`src/rtl/hex_to_7seg_decoder.sv`:
```
// hex_to_7seg_decoder: registered hex nibble to seven-segment drive word.
// Optional Blank input when HEX7SEG_BLANK_EN is defined.
module hex_to_7seg_decoder #(
   parameter bit ACTIVE_LOW = 1'b1
) (
   input  logic       clk,
   input  logic       rst,
   input  logic [3:0] Hex,
   input  logic       DP,
`ifdef HEX7SEG_BLANK_EN
   input  logic       Blank,
`endif
   output logic [7:0] SSeg
);

   localparam logic [7:0] DARK = {8{ACTIVE_LOW}};

   logic [6:0] glyph;
   logic [7:0] lit;
   logic [7:0] drive;

   // Nibble to lit-high glyph (bit0=a .. bit6=g); X on Hex stays X
   always_comb begin
      glyph = 'x;
      unique case (Hex)
         4'h0: glyph = 7'h3F;
         4'h1: glyph = 7'h06;
         4'h2: glyph = 7'h5B;
         4'h3: glyph = 7'h4F;
         4'h4: glyph = 7'h66;
         4'h5: glyph = 7'h6D;
         4'h6: glyph = 7'h7D;
         4'h7: glyph = 7'h07;
         4'h8: glyph = 7'h7F;
         4'h9: glyph = 7'h6F;
         4'hA: glyph = 7'h77;
         4'hB: glyph = 7'h7C;
         4'hC: glyph = 7'h39;
         4'hD: glyph = 7'h5E;
         4'hE: glyph = 7'h79;
         4'hF: glyph = 7'h71;
      endcase
   end

   // Add DP, apply blanking, then map lit-high to pin polarity
   always_comb begin
      lit = {DP, glyph};
`ifdef HEX7SEG_BLANK_EN
      if (Blank)
         lit = 8'h00;
`endif
      drive = lit ^ DARK;
   end

   // Output register keeps pins glitch-free; dark while in reset
   always_ff @(posedge clk or posedge rst) begin
      if (rst)
         SSeg <= DARK;
      else
         SSeg <= drive;
   end

endmodule

```
`config.mk`:
```
export PLATFORM = asap7
export DESIGN_NAME = hex_to_7seg_decoder
export DESIGN_NICKNAME = d
export VERILOG_FILES = /design/src/rtl/hex_to_7seg_decoder.sv
export SDC_FILE = /design/constraint.sdc
export NUM_CORES = 1
export LEC_CHECK = 0
export BUFFER_PORTS_ARGS = -buffer_cell BUFx2_ASAP7_75t_R
export CORE_AREA = 0.8 0.8 4.9 5.1
export CORNER = WC
export CTS_CLUSTER_DIAMETER = 30
export DETAILED_ROUTE_END_ITERATION = 7
export DIE_AREA = 0 0 5.7 5.9
export PLACE_DENSITY = 0.72
export SLEW_MARGIN = 20
export SYNTH_ARGS = -nofsm -noshare
export SYNTH_HDL_FRONTEND = slang
export SYNTH_SLANG_ARGS = --single-unit
```
`constraint.sdc`:
```
# times in ps, capacitances in fF
create_clock -name clk -period 490 [get_ports clk]
set_input_delay 24.5 -clock clk [delete_from_list [all_inputs] [get_ports clk]]
set_output_delay 24.5 -clock clk [all_outputs]
set_load 3 [all_outputs]
```
`asap7_excerpts/config.mk`:
```
# From asap7/config.mk (excerpt)
# The design's config.mk overrides what is set with ?=.
export DONT_USE_CELLS          = *x1p*_ASAP7* *xp*_ASAP7*
export DONT_USE_CELLS          += SDF* ICG*
export MIN_ROUTING_LAYER       ?= M2
export MIN_CLK_ROUTING_LAYER   ?= M4
export MAX_ROUTING_LAYER       ?= M7
```
`asap7_excerpts/tech.lef`:
```
# From asap7/lef/asap7_tech_1x_201209.lef (excerpt)
LAYER M2
  TYPE ROUTING ;
  DIRECTION HORIZONTAL ;
  WIDTH 0.018 ;
  PITCH 0.045 0.036 ;
END M2
LAYER M3
  TYPE ROUTING ;
  DIRECTION VERTICAL ;
  PITCH 0.036 ;
  WIDTH 0.018 ;
END M3
LAYER M4
  TYPE ROUTING ;
  DIRECTION HORIZONTAL ;
  PITCH 0.048 ;
  WIDTH 0.024 ;
END M4
LAYER M5
  TYPE ROUTING ;
  DIRECTION VERTICAL ;
  PITCH 0.048 ;
  WIDTH 0.024 ;
END M5
LAYER M6
  TYPE ROUTING ;
  DIRECTION HORIZONTAL ;
  PITCH 0.064 ;
  WIDTH 0.032 ;
END M6
LAYER M7
  TYPE ROUTING ;
  DIRECTION VERTICAL ;
  PITCH 0.064 ;
  WIDTH 0.032 ;
  TYPE ROUTING ;
  DIRECTION VERTICAL ;
END M7
# From asap7/lef/asap7sc7p5t_28_R_1x_220121a.lef (excerpt)
SITE asap7sc7p5t
  CLASS CORE ;
  SIZE 0.054 BY 0.270 ;
END asap7sc7p5t
```
`asap7_excerpts/setRC.tcl`:
```
# From asap7/setRC.tcl (excerpt)
# kohm/um and fF/um, for estimates until the routed wires are extracted.
set_layer_rc -layer M2 -resistance 4.62311E-02 -capacitance 1.84542E-01
set_layer_rc -layer M3 -resistance 3.63251E-02 -capacitance 1.53955E-01
set_layer_rc -layer M4 -resistance 2.03083E-02 -capacitance 1.89434E-01
set_layer_rc -layer M5 -resistance 1.93005E-02 -capacitance 1.71593E-01
set_layer_rc -layer M6 -resistance 1.18619E-02 -capacitance 1.76146E-01
set_layer_rc -layer M7 -resistance 1.25311E-02 -capacitance 1.47030E-01
set_wire_rc -signal -resistance 3.23151E-02 -capacitance 1.73323E-01
set_wire_rc -clock -resistance 5.13971E-02 -capacitance 1.44549E-01
```
`asap7_excerpts/cells.lib`:
```
/* An excerpt, not the whole library; the values are those that the flow read. It holds, for a
   selection of cell families, the type with the most total area after synthesis of run 1. Some
   cells of the worst setup path after layout of run 1 are included. Delay tables are given for some
   arcs of that path. Units and nominal conditions, the same in each file, are given once. Other
   cells, attributes and tables are omitted. */
/* asap7/lib/NLDM/asap7sc7p5t_AO_RVT_SS_nldm_211120.lib.gz */
library (asap7sc7p5t_AO_RVT_SS_nldm_211120) {
  delay_model : table_lookup;
  capacitive_load_unit (1,ff);
  leakage_power_unit : "1pW";
  time_unit : "1ps";
  voltage_unit : "1V";
  nom_temperature : 100;
  nom_voltage : 0.63;
  operating_conditions (PVT_0P63V_100C) {
    process : 1;
    temperature : 100;
    voltage : 0.63;
  }
  cell (AO21x1_ASAP7_75t_R) {
    area : 0.08748;
    leakage_power () {
      value : 1595.57;
    }
    pin (Y) {
      direction : output;
      function : "(A1 * A2) + (B)";
      max_capacitance : 46.08;
    }
    pin (A1) {
      direction : input;
      capacitance : 0.514506;
    }
    pin (A2) {
      direction : input;
      capacitance : 0.528252;
    }
    pin (B) {
      direction : input;
      capacitance : 0.529141;
    }
  }
}
/* asap7/lib/NLDM/asap7sc7p5t_INVBUF_RVT_SS_nldm_220122.lib.gz */
library (asap7sc7p5t_INVBUF_RVT_SS_nldm_211120) {
  lu_table_template (delay_template_7x7_x1) {
    variable_1 : input_net_transition;
    variable_2 : total_output_net_capacitance;
  }
  cell (BUFx6f_ASAP7_75t_R) {
    area : 0.1458;
    leakage_power () {
      value : 5657.71;
    }
    pin (Y) {
      direction : output;
      function : "A";
      max_capacitance : 184.32;
    }
    pin (A) {
      direction : input;
      capacitance : 1.11924;
    }
  }
  cell (INVx1_ASAP7_75t_R) {
    area : 0.04374;
    leakage_power () {
      value : 707.158;
    }
    pin (Y) {
      direction : output;
      function : "!A";
      max_capacitance : 46.08;
      timing () {
        related_pin : "A";
        timing_sense : negative_unate;
        timing_type : combinational;
        cell_rise (delay_template_7x7_x1) {
          index_1 ("5, 10, 20, 40, 80, 160, 320");
          index_2 ("0.72, 1.44, 2.88, 5.76, 11.52, 23.04, 46.08");
          values ( \
            "9.93603, 14.6233, 23.8787, 42.3144, 79.1168, 152.711, 299.817", \
            "11.7055, 16.4251, 25.6911, 44.1006, 80.8881, 154.471, 301.598", \
            "15.21, 20.0288, 29.3156, 47.7034, 84.4857, 158.116, 305.027", \
            "20.1677, 26.8262, 36.9058, 55.3468, 92.0173, 165.379, 312.396", \
            "26.7299, 36.0015, 49.924, 70.5385, 107.323, 180.453, 327.172", \
            "35.0102, 47.861, 67.3146, 96.2208, 137.845, 211.234, 357.597", \
            "45.5214, 63.2034, 89.6068, 130.32, 188.379, 272.288, 419.513" \
          );
        }
      }
    }
    pin (A) {
      direction : input;
      capacitance : 0.578766;
    }
  }
}
/* asap7/lib/NLDM/asap7sc7p5t_SEQ_RVT_SS_nldm_220123.lib */
library (asap7sc7p5t_SEQ_RVT_SS_nldm_220123) {
  lu_table_template (delay_template_7x7) {
    variable_1 : input_net_transition;
    variable_2 : total_output_net_capacitance;
  }
  cell (DFFASRHQNx1_ASAP7_75t_R) {
    area : 0.37908;
    leakage_power () {
      value : 4004.39;
    }
    pin (QN) {
      direction : output;
      function : "IQN";
      max_capacitance : 46.08;
      timing () {
        related_pin : "CLK";
        timing_sense : non_unate;
        timing_type : rising_edge;
        cell_fall (delay_template_7x7) {
          index_1 ("5, 10, 20, 40, 80, 160, 320");
          index_2 ("0.72, 1.44, 2.88, 5.76, 11.52, 23.04, 46.08");
          values ( \
            "80.3453, 89.6984, 103.894, 124.444, 157.11, 215.258, 327.35", \
            "82.1774, 91.5516, 105.75, 126.286, 158.988, 217.08, 329.112", \
            "85.879, 95.2297, 109.433, 129.978, 162.66, 220.817, 332.963", \
            "92.7843, 102.134, 116.347, 136.878, 169.595, 227.733, 339.94", \
            "103.8, 113.186, 127.4, 147.952, 180.674, 238.76, 350.848", \
            "119.48, 128.851, 143.06, 163.615, 196.357, 254.443, 366.515", \
            "141.763, 151.05, 165.217, 185.76, 218.484, 276.574, 388.898" \
          );
        }
      }
    }
    pin (CLK) {
      direction : input;
      capacitance : 0.433982;
    }
    pin (D) {
      direction : input;
      capacitance : 0.527811;
    }
    pin (RESETN) {
      direction : input;
      capacitance : 0.704025;
    }
    pin (SETN) {
      direction : input;
      capacitance : 1.02641;
    }
    ff (IQN,IQNN) {
      clear : "!SETN";
      clocked_on : "CLK";
      next_state : "!D";
      preset : "!RESETN";
    }
  }
}
/* asap7/lib/NLDM/asap7sc7p5t_SIMPLE_RVT_SS_nldm_211120.lib.gz */
library (asap7sc7p5t_SIMPLE_RVT_SS_nldm_211120) {
  cell (AND3x1_ASAP7_75t_R) {
    area : 0.08748;
    leakage_power () {
      value : 1507.8;
    }
    pin (Y) {
      direction : output;
      function : "(A * B * C)";
      max_capacitance : 46.08;
    }
    pin (A) {
      direction : input;
      capacitance : 0.548668;
    }
    pin (B) {
      direction : input;
      capacitance : 0.511133;
    }
    pin (C) {
      direction : input;
      capacitance : 0.510343;
    }
  }
}
```
Word-level counts from Yosys, hierarchy flattened
Memory sizes are Yosys's and may differ from the RTL's.
Cells that the tools add are included.
{ "word_totals": {"romBits": 112, "elab_cells": 3, "latch_bits": 0, "out_inout_bits": 8, "n_memories": 1, "register_bits": 8, "mem_bits_rw": 0} }
{ "memory_table": {"columns": ["name", "words", "word_bits", "read_ports", "rd_ports_with_merged_regs", "write_ports", "line", "source"], "rows": [
  ["(no name shown)", 16, 7, 1, 0, 0, "25", "unique case (Hex)"]
]} }
{ "op_classes": {"n_eq_ne": 0, "multipliers": 0, "n_shift": 0, "n_lt_le_gt_ge": 0, "add_sub_neg": 0, "div": 0, "muxes": 0, "bitwise_logic": 1, "reduce_logical": 0} }
{ "op_table": {"columns": ["op", "n"], "rows": [
  ["8-bit NOT", 1]
]} }

Depth between registers and ports, before layout
Gate-level depths: netlist of run 1.
An unclocked memory read counts as a cell.
{ "logic_depth": {"depth_word": 2, "depth_mapped": 5, "depth_no_buf": 4} }

Least setup slack after synthesis of run 1
No wires, ideal clock.
{ "synth_timing": {"path_type": "input port to flip-flop", "start": "in Hex[3]", "end": "reg SSeg[6]", "t_arrival_ps": 170.8, "path_buffers": 1, "slack_ps": 285.3, "cell_stages": 5, "setup_ps": 33.9, "cell_sequence": "BUFx5 INVx3 AND2x2 AND3x1 AO21x2"} }
{ "synth_via": {"elab_chain_cells": 2} }
{ "synth_lines": {"columns": ["element", "line", "source"], "rows": [
  ["start: declaration", "8", "input logic [3:0] Hex,"],
  ["memory 16 x 7 bit", null, null],
  ["8-bit NOT (no line)", null, null],
  ["net drive[6]", "20", "logic [7:0] drive;"],
  ["end signal: assignment", "60", "SSeg <= drive;"],
  ["end: declaration", "13", "output logic [7:0] SSeg"]
]} }
The timed path passes the listed nets, and every way through them passes these cells.

Worst setup path after layout of run 1
{ "layout_timing": {"start": "reg SSeg[1]", "end": "out SSeg[1]"} }
No word-level cell between the ends.

Use of the excerpt's cells after synthesis of run 1
{ "synth_cell_usage": {"columns": ["cell_type", "n", "area_um2"], "rows": [
  ["DFFASRHQNx1", 8, 3.033],
  ["INVx1", 11, 0.481],
  ["AND3x1", 5, 0.437],
  ["AO21x1", 4, 0.350],
  ["BUFx6f", 2, 0.292],
  ["types not in the excerpt (18)", 24, 2.712],
  ["total", 54, 7.305]
]} }

Slew, load and delay along the final worst setup path of run 1
Loads are pin plus wire capacitance. Wire resistance can move a delay away from a plain table lookup.
{ "layout_path_start": {"path_type": "flip-flop to output port", "launch_clock_arrival_ps": 52.4} }
{ "layout_path_arcs": {"columns": ["cell_type", "pins", "edges", "input_wire_delay_ps", "input_slew_ps", "fanout", "output_load_fF", "cell_delay_ps", "t_out_ps"], "rows": [
  ["DFFASRHQNx1", "CLK to QN", "rise to fall", 0.0, 20.9, 1, 0.70, 85.9, 138.4],
  ["INVx1", "A to Y", "fall to rise", 0.1, 34.0, 1, 0.52, 16.9, 155.4],
  ["BUFx2", "A to Y", "rise to rise", 0.0, 18.6, 1, 3.09, 35.3, 190.7]
]} }
{ "layout_path_end": {"t_arrival_ps": 190.9, "required_time_ps": 465.5, "slack_ps": 274.6} }

==> results of run 1 <==
## routing by layer
metal,track usage,vias to the layer above
M2,0.0648,236
M1,-,202
M7,0,-
M3,0.0848,17
M6,0,0
M4,0.00862,5
M5,0.0355,0
## critical path, stage by stage (launching register included)
cell and delay (ps):
DFFASRHQNx1 86, INVx1 17, BUFx2 35
## cells in the mapped netlist
master	instances	area, um^2
INVx1	11	0.481
DFFASRHQNx1	8	3.03
AND3x1	5	0.437
AO21x1	4	0.350
AND2x2	3	0.262
NOR2x1	3	0.262
AND2x4	2	0.292
AO21x2	2	0.204
BUFx6f	2	0.292
AO221x1	1	0.146
AO22x1	1	0.131
AO22x2	1	0.146
AO32x1	1	0.117
BUFx12f	1	0.262
BUFx5	1	0.117
INVx3	1	0.0729
INVx4	1	0.0875
INVx5	1	0.102
MAJx2	1	0.131
OR2x2	1	0.0875
OR3x1	1	0.0875
TIEHIx1	1	0.0437
XOR2x2	1	0.160
## final cells by class
type / instances / area, um^2
repair buffers: 16 / 1.17
inverters: 14 / 0.744
multi-input cells: 27 / 2.81
fillers: 99 / 7.20
flip-flops and latches: 8 / 3.03
well taps: 30 / 0.875
clock buffers: 3 / 0.219
tie cells: 8 / 0.350
## per-stage QoR
step                setup WS (ps)  utilization  cells
floorplan                     285            -     61
global placement              262        0.539    101
detailed placement            259        0.539    101
CTS                           272        0.561    106
global route                  264        0.561    106
finish                        275        0.561    106
## power by group through the flow
stage / clock (uW) / combinational, uW / sequential, uW
3_3_place_gp: 0 / 9.76 / 13.3
6_report: 9.15 / 9.99 / 13.1
4_1_cts: 9.26 / 10.0 / 13.1
2_1_floorplan: 0 / 8.54 / 13.3
3_5_place_dp: 0 / 9.82 / 13.3
5_1_grt: 9.97 / 10.6 / 13.1
## kinds of logic after synthesis
kind of cell,Yosys count,synth area share
buffers and inverters,18,0.194
AND/OR/NAND/NOR,15,0.196
flip-flops,8,0.415
other,1,0.00599
XOR/XNOR,1,0.0220
AO/OA/AOI/OAI,10,0.150
adder cells (fa/ha/maj),1,0.0180
## worst max path at each step
stage	depth (start not counted)	slack [ps]	to
CTS	2	272	SSeg[1]
floorplan	5	285	SSeg[6]
detailed placement	5	259	SSeg[6]
global placement	5	262	SSeg[6]
finish	2	275	SSeg[1]
global route	2	264	SSeg[1]
## what timing repair did
item                                   in CTS  in global routing
endpoints found under the hold margin       1                  0
resized for setup                           0                  0
hold buffers                                2                  0
## cell usage in the layout (no fill, tap or decap), drive strengths merged
cell / instances
AND3: 5
OR2: 1
INV: 14
AO32: 1
AO21: 6
DFFASRHQN: 8
NOR2: 3
AO22: 2
TIEHI: 8
BUF: 19
AO221: 1
XOR2: 1
AND2: 5
MAJ: 1
OR3: 1
==> flow_metrics.env, run 1 <==
export IMPL_status="complete, no violations"
export IMPL_ys_ff_latch=8
export IMPL_track_usage=0.0393
export IMPL_switchingPower_uw=9.93
export IMPL_route_detailed_drc=0
export IMPL_critical_path_class="register to output pin"
export IMPL_power_density_nw_per_um2=3500
export IMPL_fmax_ghz=4.64
export IMPL_finalMaxSlewViolations=0
export IMPL_start_util=0.445
export IMPL_tightest_slew_ps=134
export IMPL_avgSynthCellArea_um2=0.135
export IMPL_yosys_warnings=1
export IMPL_placed_area_um2=8.84
export IMPL_numCtsBuffers=3
export IMPL_vias=460
export IMPL_die_x_um=5.70
export IMPL_path_max_fanout=1
export IMPL_syn_inst=54
export IMPL_hold_violations=0
export IMPL_final_area_um2=9.20
export IMPL_via_per_inst=4.34
export IMPL_cts_sinks=8
export IMPL_ant_nets=0
export IMPL_startpoint_type="register"
export IMPL_area_growth_syn_to_layout_pct=25.9
export IMPL_grt_setup_unrepaired="no"
export IMPL_pwr_share_comb=0.310
export IMPL_wirelength_um=92
export IMPL_ys_seq_area_frac=0.415
export IMPL_top_layer_used="M5"
export IMPL_dr_wl_m3_um=48
export IMPL_num_rows=15
export IMPL_slew_limit_headroom=0.580
export IMPL_tns_ps=0
export IMPL_grt_pass1_vias=451
export IMPL_drive_gt1_frac=0.434
export IMPL_cp_data_arrival_time_ps=191
export IMPL_clk_path_buf_depth=2
export IMPL_syn_area_um2=7.31
export IMPL_cts_tree="built"
export IMPL_cts_root_buf="BUFx2"
export IMPL_n_antenna_cell=0
export IMPL_grt_ovfl_total=0
export IMPL_post_route_period_util=0.440
export IMPL_htree_levels=1
export IMPL_gp_congestion=0.484
export IMPL_top_register="SSeg"
export IMPL_m4_length_um=7
export IMPL_ios=15
export IMPL_fin_crit_ps=215
export IMPL_ys_types=23
export IMPL_required_ps=466
export IMPL_drt_iter0_drc=4
export IMPL_fin_nets=85
export IMPL_vdd_drop_max_uv=909
export IMPL_cap_violations=0
export IMPL_grt_max_degree=11
export IMPL_drt_pass1_iter_count=3
export IMPL_end_kind="output pin"
export IMPL_wl_per_cell_um=0.868
export IMPL_setup_violations_final=0
export IMPL_m2_length_um=32
export IMPL_biggestRegsByFlops="SSeg x8"
export IMPL_place_hpwl_um=77.3
export IMPL_p_leak_uw=0.0822
export IMPL_worstHoldPathType="input port to async pin"
export IMPL_p_clk_frac=0.284
export IMPL_cts_setup_buffers=0
export IMPL_fin_hold_ws_ps=11.2
export IMPL_clkTransAtPathRegs_ps=21
export IMPL_place_port_buffers=14
export IMPL_crit_start="SSeg[1]"
export IMPL_cell_internal_pwr_uw=22.2
export IMPL_switching_share=0.308
export IMPL_grt_pass1_wl_um=169
export IMPL_coreArea_um2=16.4
export IMPL_largest_register_ffs=8
export IMPL_p_seq_frac=0.406
export IMPL_dieHeight_um=5.90
export IMPL_die_area_um2=33.6
export IMPL_power_uw=32.2
(Power assumes the default switching activity.)
==> run 2: changes to the inputs <==
PLACE_DENSITY = 0.75   (was 0.72)
clock period = 170 ps   (was 490 ps; I/O delays follow)
==> run 2 against run 1 <==
Compared with the run above: the run now ends with setup timing unresolved; non-clock buffer count rose by 10; sequential power rose to 2.9 times the previous value; setup slack got worse by 300 ps; cell area rose by 10%; clock power rose to 2.9 times the previous value; via count rose by 8.3%; sequential share of layout area fell by 3.1 points; final cell count rose by 9.4%; combinational power rose to 3.4 times the previous value; wire length rose by 9.8%; clock-buffer cell count did not move.
==> flow_metrics.env, run 2 (synthesized netlist as in run 1, its figures left out) <==
export IMPL_post_route_period_util=1.16
export IMPL_cts_root_buf="BUFx2"
export IMPL_status="finished, violations left"
export IMPL_fin_crit_ps=197
export IMPL_drt_iter0_drc=1
export IMPL_critical_path_class="register to output pin"
export IMPL_path_max_fanout=1
export IMPL_setup_ws_ps=-27.1
export IMPL_clkTransAtPathRegs_ps=21
export IMPL_cts_sinks=8
export IMPL_wirelength_um=101
export IMPL_n_antenna_cell=0
export IMPL_end_kind="output pin"
export IMPL_die_area_um2=33.6
export IMPL_dieHeight_um=5.90
export IMPL_vdd_drop_max_uv=3040
export IMPL_num_rows=15
export IMPL_route_detailed_drc=0
export IMPL_cts_tree="built"
export IMPL_biggestRegsByFlops="SSeg x8"
export IMPL_dr_wl_m3_um=53
export IMPL_tightest_slew_ps=132
export IMPL_grt_setup_unrepaired="yes"
export IMPL_start_util=0.445
export IMPL_power_density_nw_per_um2=9640
export IMPL_numCtsBuffers=3
export IMPL_multiInputGateArea_um2=2.87
export IMPL_fin_nets=95
export IMPL_hold_violations=0
export IMPL_slew_limit_headroom=0.586
export IMPL_via_per_inst=4.29
export IMPL_fmax_ghz=5.07
export IMPL_place_hpwl_um=89.6
export IMPL_stdcell_count=116
export IMPL_violations="setup timing"
export IMPL_p_leak_uw=0.0990
export IMPL_cp_data_arrival_time_ps=189
export IMPL_power_uw=97.8
export IMPL_die_x_um=5.70
export IMPL_htree_levels=1
export IMPL_grt_ovfl_total=0
export IMPL_grt_max_degree=10
export IMPL_gp_congestion=0.481
export IMPL_ios=15
export IMPL_wl_per_cell_um=0.871
export IMPL_required_ps=162
export IMPL_drive_gt1_frac=0.512
export IMPL_register_area_um2=3.03
export IMPL_clk_path_buf_depth=2
export IMPL_ant_nets=0
export IMPL_worstHoldPathType="input port to register"
export IMPL_startpoint_type="register"
export IMPL_place_port_buffers=14
export IMPL_n_fill_cell=84
export IMPL_cts_setup_buffers=0
export IMPL_coreArea_um2=16.4
export IMPL_top_register="SSeg"
export IMPL_m4_length_um=8
export IMPL_drt_pass1_iter_count=2
export IMPL_grt_pass1_vias=508
export IMPL_top_layer_used="M5"
export IMPL_setup_violations_final=8
export IMPL_final_common_cell="BUFx2"
export IMPL_vias=498
export IMPL_area_growth_syn_to_layout_pct=38.9
export IMPL_layout_common_cells="BUFx2 (20), INVx1 (10), BUFx3 (9), DFFASRHQNx1 (8), TIEHIx1 (8)"
export IMPL_grt_pass1_wl_um=176
export IMPL_cap_violations=0
export IMPL_largest_register_ffs=8
export IMPL_finalMaxSlewViolations=0
export IMPL_track_usage=0.0413
export IMPL_m2_length_um=34
export IMPL_fin_hold_ws_ps=6.59
export IMPL_placed_cells=109
==> run 2: cell count changes in the layout (fill, tap and decap cells not counted) <==
cell | before | now
AND2x2 | 3 | 2
AND2x4 | 2 | 3
BUFx2 | 19 | 20
BUFx3 | 0 | 9
INVx1 | 11 | 10
INVx2 | 0 | 1
INVx4 | 1 | 0
INVx5 | 1 | 2
==> run 2: layout make-up <==
| class | count | area share |
|---|---|---|
| tap | 30 | 0.0862 |
| tie | 8 | 0.0345 |
| multi-input combinational | 27 | 0.283 |
| clock buffer | 3 | 0.0216 |
| timing repair buffer | 26 | 0.200 |
| sequential | 8 | 0.299 |
| inverter | 14 | 0.0761 |
==> run 2: repair_timing <==
action,CTS,global route
gates resized for setup,8,0
pin swaps,0,0
hold buffers,3,1
setup endpoints to repair,8,8
hold endpoints to repair,9,1
==> run 2: worst max-delay path, cell delays in order (launching register included) <==
cell and delay (ps):
DFFASRHQNx1 86, INVx1 18, BUFx3 31
==> run 2: where the power goes <==
group | switching, uW | total [uW] | internal, uW | leakage (uW)
Combinational | 16.4 | 33.7 | 17.3 | 0.0781
Clock | 12.5 | 26.4 | 14.0 | 0.00283
Sequential | 0.928 | 37.7 | 36.7 | 0.0181
Total | 29.8 | 97.8 | 68.0 | 0.0990
==> run 2: path summary, 6_finish.rpt <==
check	from	endpoint	slack (ps)	cells after the start
min in group asynchronous	rst	SSeg[7]	21	3
hold / removal	DP	SSeg[7]	7	4
max in group asynchronous	rst	SSeg[6]	88	3
setup / recovery	SSeg[0]	SSeg[0]	-27	2
==> run 2: per-layer routing <==
layer | GRT usage | vias up
M1 | - | 222
M2 | 0.0593 | 250
M3 | 0.0947 | 21
M4 | 0.00739 | 5
M5 | 0.0420 | 0
M6 | 0 | 0
M7 | 0 | -
==> run 2: through the flow <==
stage               worst slack [ps]   util  area [um^2]  TNS, ps
finish                         -27.1  0.619         10.1     -201
detailed placement             -38.8  0.580         9.52     -195
floorplan                      -5.47      -         7.84    -6.20
global placement               -35.0  0.580         9.52     -176
CTS                            -29.7  0.614         10.1     -213
global route                   -35.8  0.619         10.1     -266
